**src/rtl/prog_clkdiv.sv**
```systemverilog
// rtl/prog_clkdiv.sv - runtime-programmable clock-enable divider with one-shot mode and shadowed divisor reload
module prog_clkdiv #(
    parameter int              WIDTH   = 14,
    parameter logic [WIDTH-1:0] DIV_RST = '1,
    parameter int              TC_W    = 8
) (
    input  logic             clk,
    input  logic             rst,
    input  logic             en,
    input  logic             oneshot,
    input  logic             start,
    input  logic [WIDTH-1:0] div_in,
    input  logic             div_load,
    output logic             clkdiv,
    output logic             sq_out,
    output logic             busy,
    output logic [TC_W-1:0]  ticks
);

    logic [WIDTH-1:0] cnt;
    logic [WIDTH-1:0] div_act;
    logic [WIDTH-1:0] shadow;
    logic             pend;
    logic             tick;

    assign tick   = busy & en & (cnt == div_act);
    assign clkdiv = tick;

    always_ff @(posedge clk) begin
        if (!rst) begin
            cnt     <= '0;
            div_act <= DIV_RST;
            shadow  <= DIV_RST;
            pend    <= 1'b0;
            sq_out  <= 1'b0;
            busy    <= 1'b0;
            ticks   <= '0;
        end else begin
            if (busy & en) begin
                cnt <= tick ? '0 : cnt + 1'b1;
            end

            if (tick) begin
                sq_out <= ~sq_out;
                ticks  <= ticks + 1'b1;
            end

            // Divisor only changes at a period boundary (or while idle, when cnt is 0),
            // so the running period is never truncated.
            if (div_load && tick) begin
                div_act <= div_in;
                shadow  <= div_in;
                pend    <= 1'b0;
            end else if (div_load && busy) begin
                shadow  <= div_in;
                pend    <= 1'b1;
            end else if (div_load) begin
                div_act <= div_in;
                shadow  <= div_in;
            end else if (tick && pend) begin
                div_act <= shadow;
                pend    <= 1'b0;
            end

            if (!oneshot) begin
                busy <= 1'b1;
            end else if (tick) begin
                busy <= 1'b0;
            end else if (start && !busy) begin
                busy <= 1'b1;
            end
        end
    end

endmodule

```
**config.mk**
```make
export PLATFORM = asap7
export DESIGN_NAME = prog_clkdiv
export DESIGN_NICKNAME = d
export VERILOG_FILES = /design/src/rtl/prog_clkdiv.sv
export SDC_FILE = /design/constraint.sdc
export NUM_CORES = 1
export LEC_CHECK = 0
export ABC_CLOCK_PERIOD_IN_PS = 474
export BUFFER_PORTS_ARGS = -buffer_cell BUFx2_ASAP7_75t_R
export CAP_MARGIN = 20
export CORE_MARGIN = 1
export CORE_UTILIZATION = 54
export CORNER = WC
export CTS_CLUSTER_DIAMETER = 50
export CTS_CLUSTER_SIZE = 12
export DETAILED_ROUTE_END_ITERATION = 12
export PLACE_DENSITY = 0.78
export SYNTH_ARGS = -nofsm -noshare
export SYNTH_HDL_FRONTEND = slang
export SYNTH_SLANG_ARGS = --single-unit
```
**constraint.sdc**
```tcl
# times in ps, capacitances in fF
create_clock -name clk -period 474 [get_ports clk]
set_clock_uncertainty 5 [all_clocks]
set_input_delay 47.4 -clock clk [delete_from_list [all_inputs] [get_ports clk]]
set_output_delay 47.4 -clock clk [all_outputs]
set_load 0.5 [all_outputs]
```
Word-level counts from Yosys, hierarchy flattened
Index checks and enable logic that the tools add are counted.

operators by class
  add/sub/neg operators = 2
  eq/ne operators = 4
  multiplexer cells = 14
  bitwise operators = 4
  reductions and logical operators = 11

operator list
  kind                                           count
  two-way mux 14 bit                             8
  adder 14 x 1 -> 14 bit, second input constant  1
  equality test 14 bit                           1
  adder 8 x 1 -> 8 bit, second input constant    1
  two-way mux 1 bit                              6
  nonzero test 3 bit                             2
  logical AND 1 bit                              4
  AND reduction 2 bit                            2
  != test 3 x 1 -> 1 bit, second input constant  1
  AND 1 bit                                      2
  != test 2 x 1 -> 1 bit, second input constant  1
  != test 2 bit, second input constant           1
  NOT 1 bit                                      2
  nonzero test 2 bit                             1
  OR reduction 2 bit                             1
  logical NOT 1 bit                              1

storage, ports and cells
  bits in registers = 53
  bits of input ports = 20
  output and inout bits = 11
  logic and storage cells = 42

Depth between registers and ports, before layout
Gate-level depths: netlist of the first run.

  depth after elaboration = 7
  depth in mapped cells = 9
  gate-level depth less buffers = 7

Least setup slack after synthesis of the first run
Ideal clock, no wire load.

  path type = register -> register
  start point = reg cnt[1]
  end point = reg cnt[13]
  setup time = 29.1 ps
  data arrival time = 452.6 ps
  required time = 439.9 ps
  setup slack = -12.7 ps
  stages on the path, launching flop included = 7
  buffers on the path = 0
  period minus slack after synthesis = 486.7 ps
  cell sequence = DFFHQNx1 > OR4x2 > OR4x2 > OR3x1 > OR3x1 > OAI21x1 > AND3x2

on the way
  longest elaborated chain between the ends = 3
  elaborated cells on any way between the ends = 4
  those cells by class = 1 x add/sub; 1 x eq/ne; 1 x mux; 1 x bitwise

ends and longest elaborated chain
  what                                                                            line  source
  start, declared                                                                 20    logic [WIDTH-1:0] cnt;
  start signal, assigned                                                          40    cnt <= tick ? '0 : cnt + 1'b1;
  parallel branches: the longest is 2 deep, another holds adder 14 x 1 -> 14 bit  n/a
  two-way mux 14 bit (*)                                                          40

Every way passes the cells marked *.
A chain may end at the register's enable or synchronous reset.

Worst setup path after layout of the first run
  start point = reg cnt[2]
  end point = reg cnt[13]

Same word-level chain as after synthesis.

==> results of run 1 <==
-- power groups by stage --
| stage | sequential [mW] | clock [mW] | combinational (mW) |
|---|---|---|---|
| finish | 0.112 | 0.0442 | 0.0302 |
| global route | 0.113 | 0.0476 | 0.0317 |
| CTS | 0.112 | 0.0447 | 0.0294 |
| detailed placement | 0.117 | 0 | 0.0278 |
| global placement | 0.117 | 0 | 0.0275 |
| floorplan | 0.116 | 0 | 0.0243 |
-- timing repair --
item                                   in CTS  in global routing
setup buffers                              12                  6
gates resized for setup                     6                 11
pin swaps                                   9                 10
gates cloned                                0                  3
setup endpoints to repair                   3                 15
endpoints found under the hold margin       3                  1
hold buffers                                2                  1
-- cell type report --
cell class,instances,area (um2),area share [%]
Clock buffer,8,0.583,1.22
Inverter,34,1.50,3.13
Multi-Input combinational cell,225,22.9,47.6
Sequential cell,53,15.5,32.2
Tap cell,64,1.87,3.89
Timing Repair Buffer,70,5.72,11.9
-- worst paths after layout --
| path | end | startpoint | slack (ps) | cells past startpoint |
|---|---|---|---|---|
| min reg2reg | shadow[4] | shadow[4] | 88 | 2 |
| min | busy | start | 11 | 3 |
| max reg2reg | cnt[13] | cnt[2] | -17 | 7 |
| max | cnt[13] | cnt[2] | -17 | 7 |
-- registers in the layout, indices dropped and copies added (netlist names) --
name,count
shadow,14
busy,1
cnt,14
ticks,8
sq_out,1
div_act,14
pend,1
-- worst max-delay path, stage by stage, from the launching register on --
cell and delay (ps):
DFFHQNx1_ASAP7_75t_R 101, BUFx3_ASAP7_75t_R 38, OR4x2_ASAP7_75t_R 69, OR4x2_ASAP7_75t_R 73, OR3x1_ASAP7_75t_R 53, OR3x1_ASAP7_75t_R 63, OAI21x1_ASAP7_75t_R 23, AND3x2_ASAP7_75t_R 43
-- per-stage QoR --
step / area, um2 / setup WS [ps]
after detailed placement: 45.1 / 7.58
after CTS: 46.8 / -22.2
after global routing: 48.0 / -32.6
after global placement: 45.1 / 12.1
after floorplan: 41.3 / -3.56
final: 48.0 / -17.3
-- routing by layer --
| metal | vias to the layer above | part of all wire [%] | track usage, % |
|---|---|---|---|
| M7 | - | 0 | 0 |
| M6 | 0 | 0 | 0 |
| M5 | 0 | 2.6 | 2.31 |
| M4 | 26 | 8.3 | 2.04 |
| M3 | 159 | 49 | 16.2 |
| M2 | 1563 | 40 | 18.8 |
| M1 | 1233 | - | - |
-- synth_stat cells, drive strengths merged --
library cell / n
OA211: 2
NAND2: 23
OA21: 6
AOI22: 2
AND4: 3
OR2: 5
AND2: 20
BUF: 22
NOR2: 2
AND5: 2
NOR3: 15
INV: 34
XNOR2: 14
OR4: 5
NAND3: 1
DFFHQN: 53
OA222: 1
XOR2: 1
OAI21: 7
OR3: 11
AND3: 74
AO21: 30
-- logic make-up (layout without fill, tap and decap cells) --
| kind of cell | Yosys count | count (layout) | synth area share, % |
|---|---|---|---|
| AO/OA/AOI/OAI | 48 | 48 | 11.5 |
| XOR/XNOR | 15 | 15 | 5.82 |
| buffers and inverters | 56 | 112 | 7.83 |
| AND/OR/NAND/NOR | 161 | 162 | 37.5 |
| flip-flops | 53 | 53 | 37.4 |
==> run_summary.xml, run 1 <==
<?xml version="1.0" encoding="UTF-8"?>
<metrics>
  <group name="critical_path">
    <metric name="critical_path.startpoint_type" unit="">register</metric>
    <metric name="required" unit="ps">534</metric>
    <metric name="worstSetupPathType" unit="">register to register</metric>
    <metric name="crit_path_end_kind" unit="">register</metric>
    <metric name="critical_path.max_fanout" unit="">5</metric>
    <metric name="cp_data_arrival_time" unit="ps">551</metric>
  </group>
  <group name="sta">
    <metric name="timing.max_slew.rel_slack" unit="%">51.1</metric>
    <metric name="finalHoldViolations" unit="">0</metric>
    <metric name="rsz_0062_raised_after_global_routing" unit="">yes</metric>
    <metric name="worst-slew-pin-transition" unit="ps">156</metric>
    <metric name="timing.final.crit_period" unit="ps">491</metric>
    <metric name="drv_slew" unit="">0</metric>
    <metric name="final_number_of_setup_violating_endpoints" unit="">8</metric>
    <metric name="final.hold.worst_slack" unit="ps">10.7</metric>
    <metric name="postLayoutSetupSlackWorst" unit="ps">-17.3</metric>
    <metric name="finalCritPeriodShare" unit="%">104</metric>
    <metric name="clock.fmax" unit="GHz">2.04</metric>
    <metric name="setup_total_negative_slack" unit="ps">-81.2</metric>
  </group>
  <group name="drt">
    <metric name="routed-wl-m3" unit="um">374</metric>
    <metric name="vias" unit="">2981</metric>
    <metric name="detailedRoute.firstIterationViolations" unit="">114</metric>
    <metric name="post-route-drc-count" unit="">0</metric>
    <metric name="routedWlPerCell" unit="um">1.68</metric>
    <metric name="drt_first_pass_iters" unit="">4</metric>
    <metric name="final_routed_wirelength_across_all_metal_layers" unit="um">763</metric>
    <metric name="drt-m2-wl" unit="um">304</metric>
    <metric name="routed-wl-m4" unit="um">63</metric>
    <metric name="final_antenna_net_count" unit="">0</metric>
    <metric name="ratio_of_routed_vias_to_standard_cells" unit="">6.57</metric>
  </group>
  <group name="power">
    <metric name="share_clk_of_total_power" unit="%">23.7</metric>
    <metric name="switching_power" unit="uW">48.8</metric>
    <metric name="comb_power_share" unit="%">16.2</metric>
    <metric name="total_power" unit="uW">187</metric>
    <metric name="internal-power" unit="uW">137</metric>
    <metric name="power.leakage" unit="nW">625</metric>
    <metric name="power_per_cell_area" unit="nW/um2">3890</metric>
    <metric name="vdd_ir_drop_max" unit="uV">1380</metric>
    <metric name="power.switching_fraction" unit="%">26.1</metric>
    <metric name="sequential_power_share" unit="%">60.2</metric>
  </group>
  <group name="cells_and_area">
    <metric name="final_nets" unit="">409</metric>
    <metric name="fillers" unit="">390</metric>
    <metric name="layout.cells.non_filler" unit="">454</metric>
    <metric name="final_core_util" unit="%">63.9</metric>
    <metric name="area_delta_synth_final" unit="%">16.0</metric>
    <metric name="most-common-layout-cells" unit="">AND3x1_ASAP7_75t_R (73), BUFx2_ASAP7_75t_R (66), DFFHQNx1_ASAP7_75t_R (53), INVx1_ASAP7_75t_R (33), AO21x1_ASAP7_75t_R (30)</metric>
    <metric name="drive_above_1_share" unit="%">33.8</metric>
    <metric name="antennaDiodeCount" unit="">0</metric>
    <metric name="layout_commonest_cell" unit="">AND3x1_ASAP7_75t_R</metric>
  </group>
  <group name="clock_tree">
    <metric name="clkSlewWorstSetupHoldPaths" unit="ps">72</metric>
    <metric name="cts_tree" unit="">done</metric>
    <metric name="worstSkewPairLatency" unit="ps">88</metric>
    <metric name="number_of_sinks_handled_by_clock_tree_synthesis" unit="">53</metric>
    <metric name="cts_max_level" unit="">2</metric>
    <metric name="clk_path_buf_depth" unit="">2</metric>
    <metric name="cts-root-buf" unit="">BUFx2_ASAP7_75t_R</metric>
    <metric name="numCtsBuffers" unit="">5</metric>
  </group>
  <group name="status">
    <metric name="violations_in_the_final_reports" unit="">setup timing</metric>
    <metric name="status" unit="">finished with violations</metric>
  </group>
  <group name="place">
    <metric name="numPlacedInstances" unit="">422</metric>
    <metric name="buffer_ports.inserted" unit="">30</metric>
    <metric name="place.gp.congestion" unit="">0.554</metric>
    <metric name="detailedPlacementHpwl" unit="um">510</metric>
  </group>
  <group name="yosys">
    <metric name="synth_area_per_cell" unit="um2">0.124</metric>
    <metric name="cell_accounting_for_the_most_synthesized_area" unit="">DFFHQNx1_ASAP7_75t_R</metric>
    <metric name="netlist_instances" unit="">333</metric>
    <metric name="yosysWarningCount" unit="">1</metric>
    <metric name="synthesis.area" unit="um2">41.3</metric>
    <metric name="ys_seq_elements" unit="">53</metric>
    <metric name="synth_largest_type_area_fraction" unit="%">37.4</metric>
    <metric name="synth.top_cells.by_area" unit="">DFFHQNx1_ASAP7_75t_R (37%), AND3x1_ASAP7_75t_R (15%), AO21x1_ASAP7_75t_R (6.3%)</metric>
    <metric name="synth_seq_area_share" unit="%">37.4</metric>
    <metric name="postSynthNetCount" unit="">353</metric>
    <metric name="post_synth_num_cell_types" unit="">28</metric>
  </group>
  <group name="grt">
    <metric name="pin_count_of_the_biggest_net_entering_global_routing" unit="">52</metric>
    <metric name="grt_first_pass_wirelength" unit="um">1200</metric>
    <metric name="first_global_vias" unit="">2710</metric>
    <metric name="track_usage" unit="%">8.11</metric>
    <metric name="gr-total-overflow" unit="">0</metric>
  </group>
  <group name="die">
    <metric name="design.portCount" unit="">31</metric>
    <metric name="die-width" unit="um">10.8</metric>
    <metric name="std_cell_rows" unit="">32</metric>
    <metric name="die-area" unit="um2">116</metric>
    <metric name="die_h" unit="um">10.8</metric>
    <metric name="floorplan.core_area" unit="um2">75.1</metric>
    <metric name="initial_core_util" unit="%">55.0</metric>
  </group>
  <group name="hold_path">
    <metric name="worst_hold_path_type" unit="">input port to register</metric>
  </group>
  <group name="flow_run">
    <metric name="max_cap_violations" unit="">0</metric>
  </group>
</metrics>
(Power assumes the default switching activity.)
==> run 2: changes to the inputs <==
--- a/config.mk
+++ b/config.mk
@@ -14,7 +14,8 @@
 export CTS_CLUSTER_DIAMETER = 50
 export CTS_CLUSTER_SIZE = 12
 export DETAILED_ROUTE_END_ITERATION = 12
-export PLACE_DENSITY = 0.78
+export GPL_TIMING_DRIVEN = 0
+export PLACE_DENSITY_LB_ADDON = 0.25
 export SYNTH_ARGS = -nofsm -noshare
 export SYNTH_HDL_FRONTEND = slang
 export SYNTH_SLANG_ARGS = --single-unit
==> run 2 against run 1 <==
Net effect:
- the run still ends with setup timing unresolved
- worst hold slack lost 2.8 ps
- routed wire length fell by 0.13%
- die area unchanged
- critical endpoint is now clkdiv
- largest power group unchanged
==> run_summary.xml, run 2 (synthesis gave the netlist of run 1 again) <==
<?xml version="1.0" encoding="UTF-8"?>
<metrics>
  <group name="power">
    <metric name="internal-power" unit="uW">146</metric>
    <metric name="power.switching_fraction" unit="%">25.6</metric>
    <metric name="vdd_ir_drop_max" unit="uV">1570</metric>
    <metric name="power_per_cell_area" unit="nW/um2">4020</metric>
    <metric name="total_power" unit="uW">198</metric>
    <metric name="power.leakage" unit="nW">643</metric>
    <metric name="switching_power" unit="uW">50.5</metric>
    <metric name="share_clk_of_total_power" unit="%">27.3</metric>
    <metric name="sequential_power_share" unit="%">56.8</metric>
    <metric name="comb_power_share" unit="%">16.0</metric>
  </group>
  <group name="place">
    <metric name="dpl_worst_slack" unit="ps">-27.4</metric>
    <metric name="numPlacedInstances" unit="">427</metric>
    <metric name="place.gp.congestion" unit="">0.557</metric>
    <metric name="postPlaceCellArea" unit="um2">45.4</metric>
    <metric name="detailedPlacementHpwl" unit="um">556</metric>
    <metric name="buffer_ports.inserted" unit="">30</metric>
  </group>
  <group name="critical_path">
    <metric name="worst_r2r_path_depth" unit="">7</metric>
    <metric name="required" unit="ps">422</metric>
    <metric name="critical_path.max_fanout" unit="">5</metric>
    <metric name="critical_path.startpoint_type" unit="">register</metric>
    <metric name="worstSetupPathType" unit="">register to primary output</metric>
    <metric name="crit_path_end_kind" unit="">primary output</metric>
    <metric name="cp_data_arrival_time" unit="ps">444</metric>
    <metric name="reg2reg_setup_slack" unit="ps">-16</metric>
    <metric name="reg2reg_from" unit="">cnt[2]</metric>
    <metric name="rr_endpoint" unit="">cnt[13]</metric>
  </group>
  <group name="drt">
    <metric name="final_routed_wirelength_across_all_metal_layers" unit="um">762</metric>
    <metric name="vias" unit="">3050</metric>
    <metric name="post-route-drc-count" unit="">0</metric>
    <metric name="routedWlPerCell" unit="um">1.62</metric>
    <metric name="detailedRoute.firstIterationViolations" unit="">65</metric>
    <metric name="drt_first_pass_iters" unit="">3</metric>
    <metric name="final_antenna_net_count" unit="">0</metric>
    <metric name="ratio_of_routed_vias_to_standard_cells" unit="">6.49</metric>
  </group>
  <group name="clock_tree">
    <metric name="clkSlewWorstSetupHoldPaths" unit="ps">71</metric>
    <metric name="cts_max_level" unit="">2</metric>
    <metric name="clk_path_buf_depth" unit="">2</metric>
    <metric name="numCtsBuffers" unit="">5</metric>
    <metric name="cts_tree" unit="">done</metric>
    <metric name="number_of_sinks_handled_by_clock_tree_synthesis" unit="">53</metric>
    <metric name="worstSkewPairLatency" unit="ps">88</metric>
    <metric name="cts-root-buf" unit="">BUFx2_ASAP7_75t_R</metric>
  </group>
  <group name="sta">
    <metric name="finalHoldViolations" unit="">0</metric>
    <metric name="setup_total_negative_slack" unit="ps">-66.9</metric>
    <metric name="final_number_of_setup_violating_endpoints" unit="">6</metric>
    <metric name="rsz_0062_raised_after_global_routing" unit="">yes</metric>
    <metric name="clock.fmax" unit="GHz">2.02</metric>
    <metric name="timing.final.crit_period" unit="ps">496</metric>
    <metric name="finalCritPeriodShare" unit="%">105</metric>
    <metric name="postLayoutSetupSlackWorst" unit="ps">-22.2</metric>
    <metric name="timing.max_slew.rel_slack" unit="%">72.7</metric>
    <metric name="worst-slew-pin-transition" unit="ps">87.5</metric>
    <metric name="drv_slew" unit="">0</metric>
  </group>
  <group name="cells_and_area">
    <metric name="antennaDiodeCount" unit="">0</metric>
    <metric name="layout_commonest_cell" unit="">BUFx2_ASAP7_75t_R</metric>
    <metric name="layout.cells.non_filler" unit="">470</metric>
    <metric name="fillers" unit="">390</metric>
    <metric name="drive_above_1_share" unit="%">37.7</metric>
    <metric name="biggest_registers_after_layout" unit="">cnt (14), div_act (14), shadow (14)</metric>
    <metric name="final_nets" unit="">425</metric>
    <metric name="most-common-layout-cells" unit="">BUFx2_ASAP7_75t_R (81), AND3x1_ASAP7_75t_R (73), DFFHQNx1_ASAP7_75t_R (53), INVx1_ASAP7_75t_R (31), AO21x1_ASAP7_75t_R (30)</metric>
    <metric name="area_delta_synth_final" unit="%">18.9</metric>
    <metric name="fin_area" unit="um2">49.2</metric>
  </group>
  <group name="status">
    <metric name="violations_in_the_final_reports" unit="">setup timing</metric>
    <metric name="status" unit="">finished with violations</metric>
  </group>
  <group name="grt">
    <metric name="grt_first_pass_wirelength" unit="um">1230</metric>
    <metric name="pin_count_of_the_biggest_net_entering_global_routing" unit="">16</metric>
    <metric name="track_usage" unit="%">8.31</metric>
    <metric name="gr-total-overflow" unit="">0</metric>
    <metric name="first_global_vias" unit="">2798</metric>
  </group>
  <group name="die">
    <metric name="die-width" unit="um">10.8</metric>
    <metric name="design.portCount" unit="">31</metric>
    <metric name="floorplan.core_area" unit="um2">75.1</metric>
    <metric name="std_cell_rows" unit="">32</metric>
    <metric name="die-area" unit="um2">116</metric>
    <metric name="initial_core_util" unit="%">55.0</metric>
    <metric name="die_h" unit="um">10.8</metric>
  </group>
  <group name="flow_run">
    <metric name="max_cap_violations" unit="">0</metric>
  </group>
  <group name="hold_path">
    <metric name="worst_hold_path_type" unit="">input port to register</metric>
    <metric name="min_delay_worst_endpoint" unit="">busy</metric>
    <metric name="min-delay-start" unit="">oneshot</metric>
    <metric name="whs_path_depth" unit="">4</metric>
  </group>
</metrics>
run 2: metrics by stage:
| stage | hold WS, ps | utilization [%] |
|---|---|---|
| after global placement | 89.0 | 60.4 |
| after detailed placement | 90.0 | 60.4 |
| after CTS | 8.64 | 63.6 |
| final | 7.94 | 65.5 |
| after floorplan | 57.1 | - |
| after global routing | 5.15 | 65.5 |
run 2: area by class of cell:
cell class	instances	area, um2	share of cell area (%)
Buffer	21	1.72	3.50
Clock buffer	8	0.802	1.63
Inverter	34	1.55	3.14
Multi-Input combinational cell	224	22.8	46.4
Sequential cell	53	15.5	31.4
Tap cell	64	1.87	3.80
Timing Repair Buffer	66	4.96	10.1
run 2: timing repair:
action,CTS,global route
hold buffers,2,0
endpoints found under the hold margin,2,0
setup endpoints to repair,17,21
pin swaps,8,13
gates cloned,0,1
resized for setup,9,9
setup buffers,15,19
run 2: worst max-delay path, stage by stage, from the launching register on:
cell                  delay [ps]
DFFHQNx1_ASAP7_75t_R         104
XNOR2x2_ASAP7_75t_R           52
AND4x1_ASAP7_75t_R            45
AND4x2_ASAP7_75t_R            60
NAND3x2_ASAP7_75t_R           23
INVx2_ASAP7_75t_R             22
BUFx6f_ASAP7_75t_R            29
BUFx6f_ASAP7_75t_R            22
run 2: power by group through the flow:
| stage | logic [mW] | registers, mW | clock network [mW] |
|---|---|---|---|
| after floorplan | 0.0243 | 0.116 | 0 |
| after global placement | 0.0290 | 0.117 | 0 |
| after CTS | 0.0313 | 0.112 | 0.0544 |
| after global routing | 0.0332 | 0.113 | 0.0570 |
| after detailed placement | 0.0294 | 0.117 | 0 |
| final | 0.0316 | 0.112 | 0.0539 |
run 2: worst max path at each step:
stage | slack (ps) | startpoint | to | depth (start not counted)
global placement | -29 | cnt[7] | ticks[4] | 8
global route | -33 | cnt[2] | clkdiv | 7
detailed placement | -27 | cnt[7] | ticks[4] | 8
finish | -22 | cnt[2] | clkdiv | 7
floorplan | -4 | cnt[1] | cnt[13] | 6
CTS | -24 | cnt[2] | cnt[13] | 7
run 2: layer usage:
| layer | routed length (um) | vias up | share of wire (%) | GRT usage (%) |
|---|---|---|---|---|
| M1 | - | 1263 | - | - |
| M7 | 0 | - | 0 | 0 |
| M4 | 61 | 26 | 8.0 | 2.40 |
| M5 | 23 | 0 | 3.0 | 1.94 |
| M6 | 0 | 0 | 0 | 0 |
| M3 | 360 | 138 | 47 | 16.3 |
| M2 | 317 | 1623 | 42 | 19.9 |
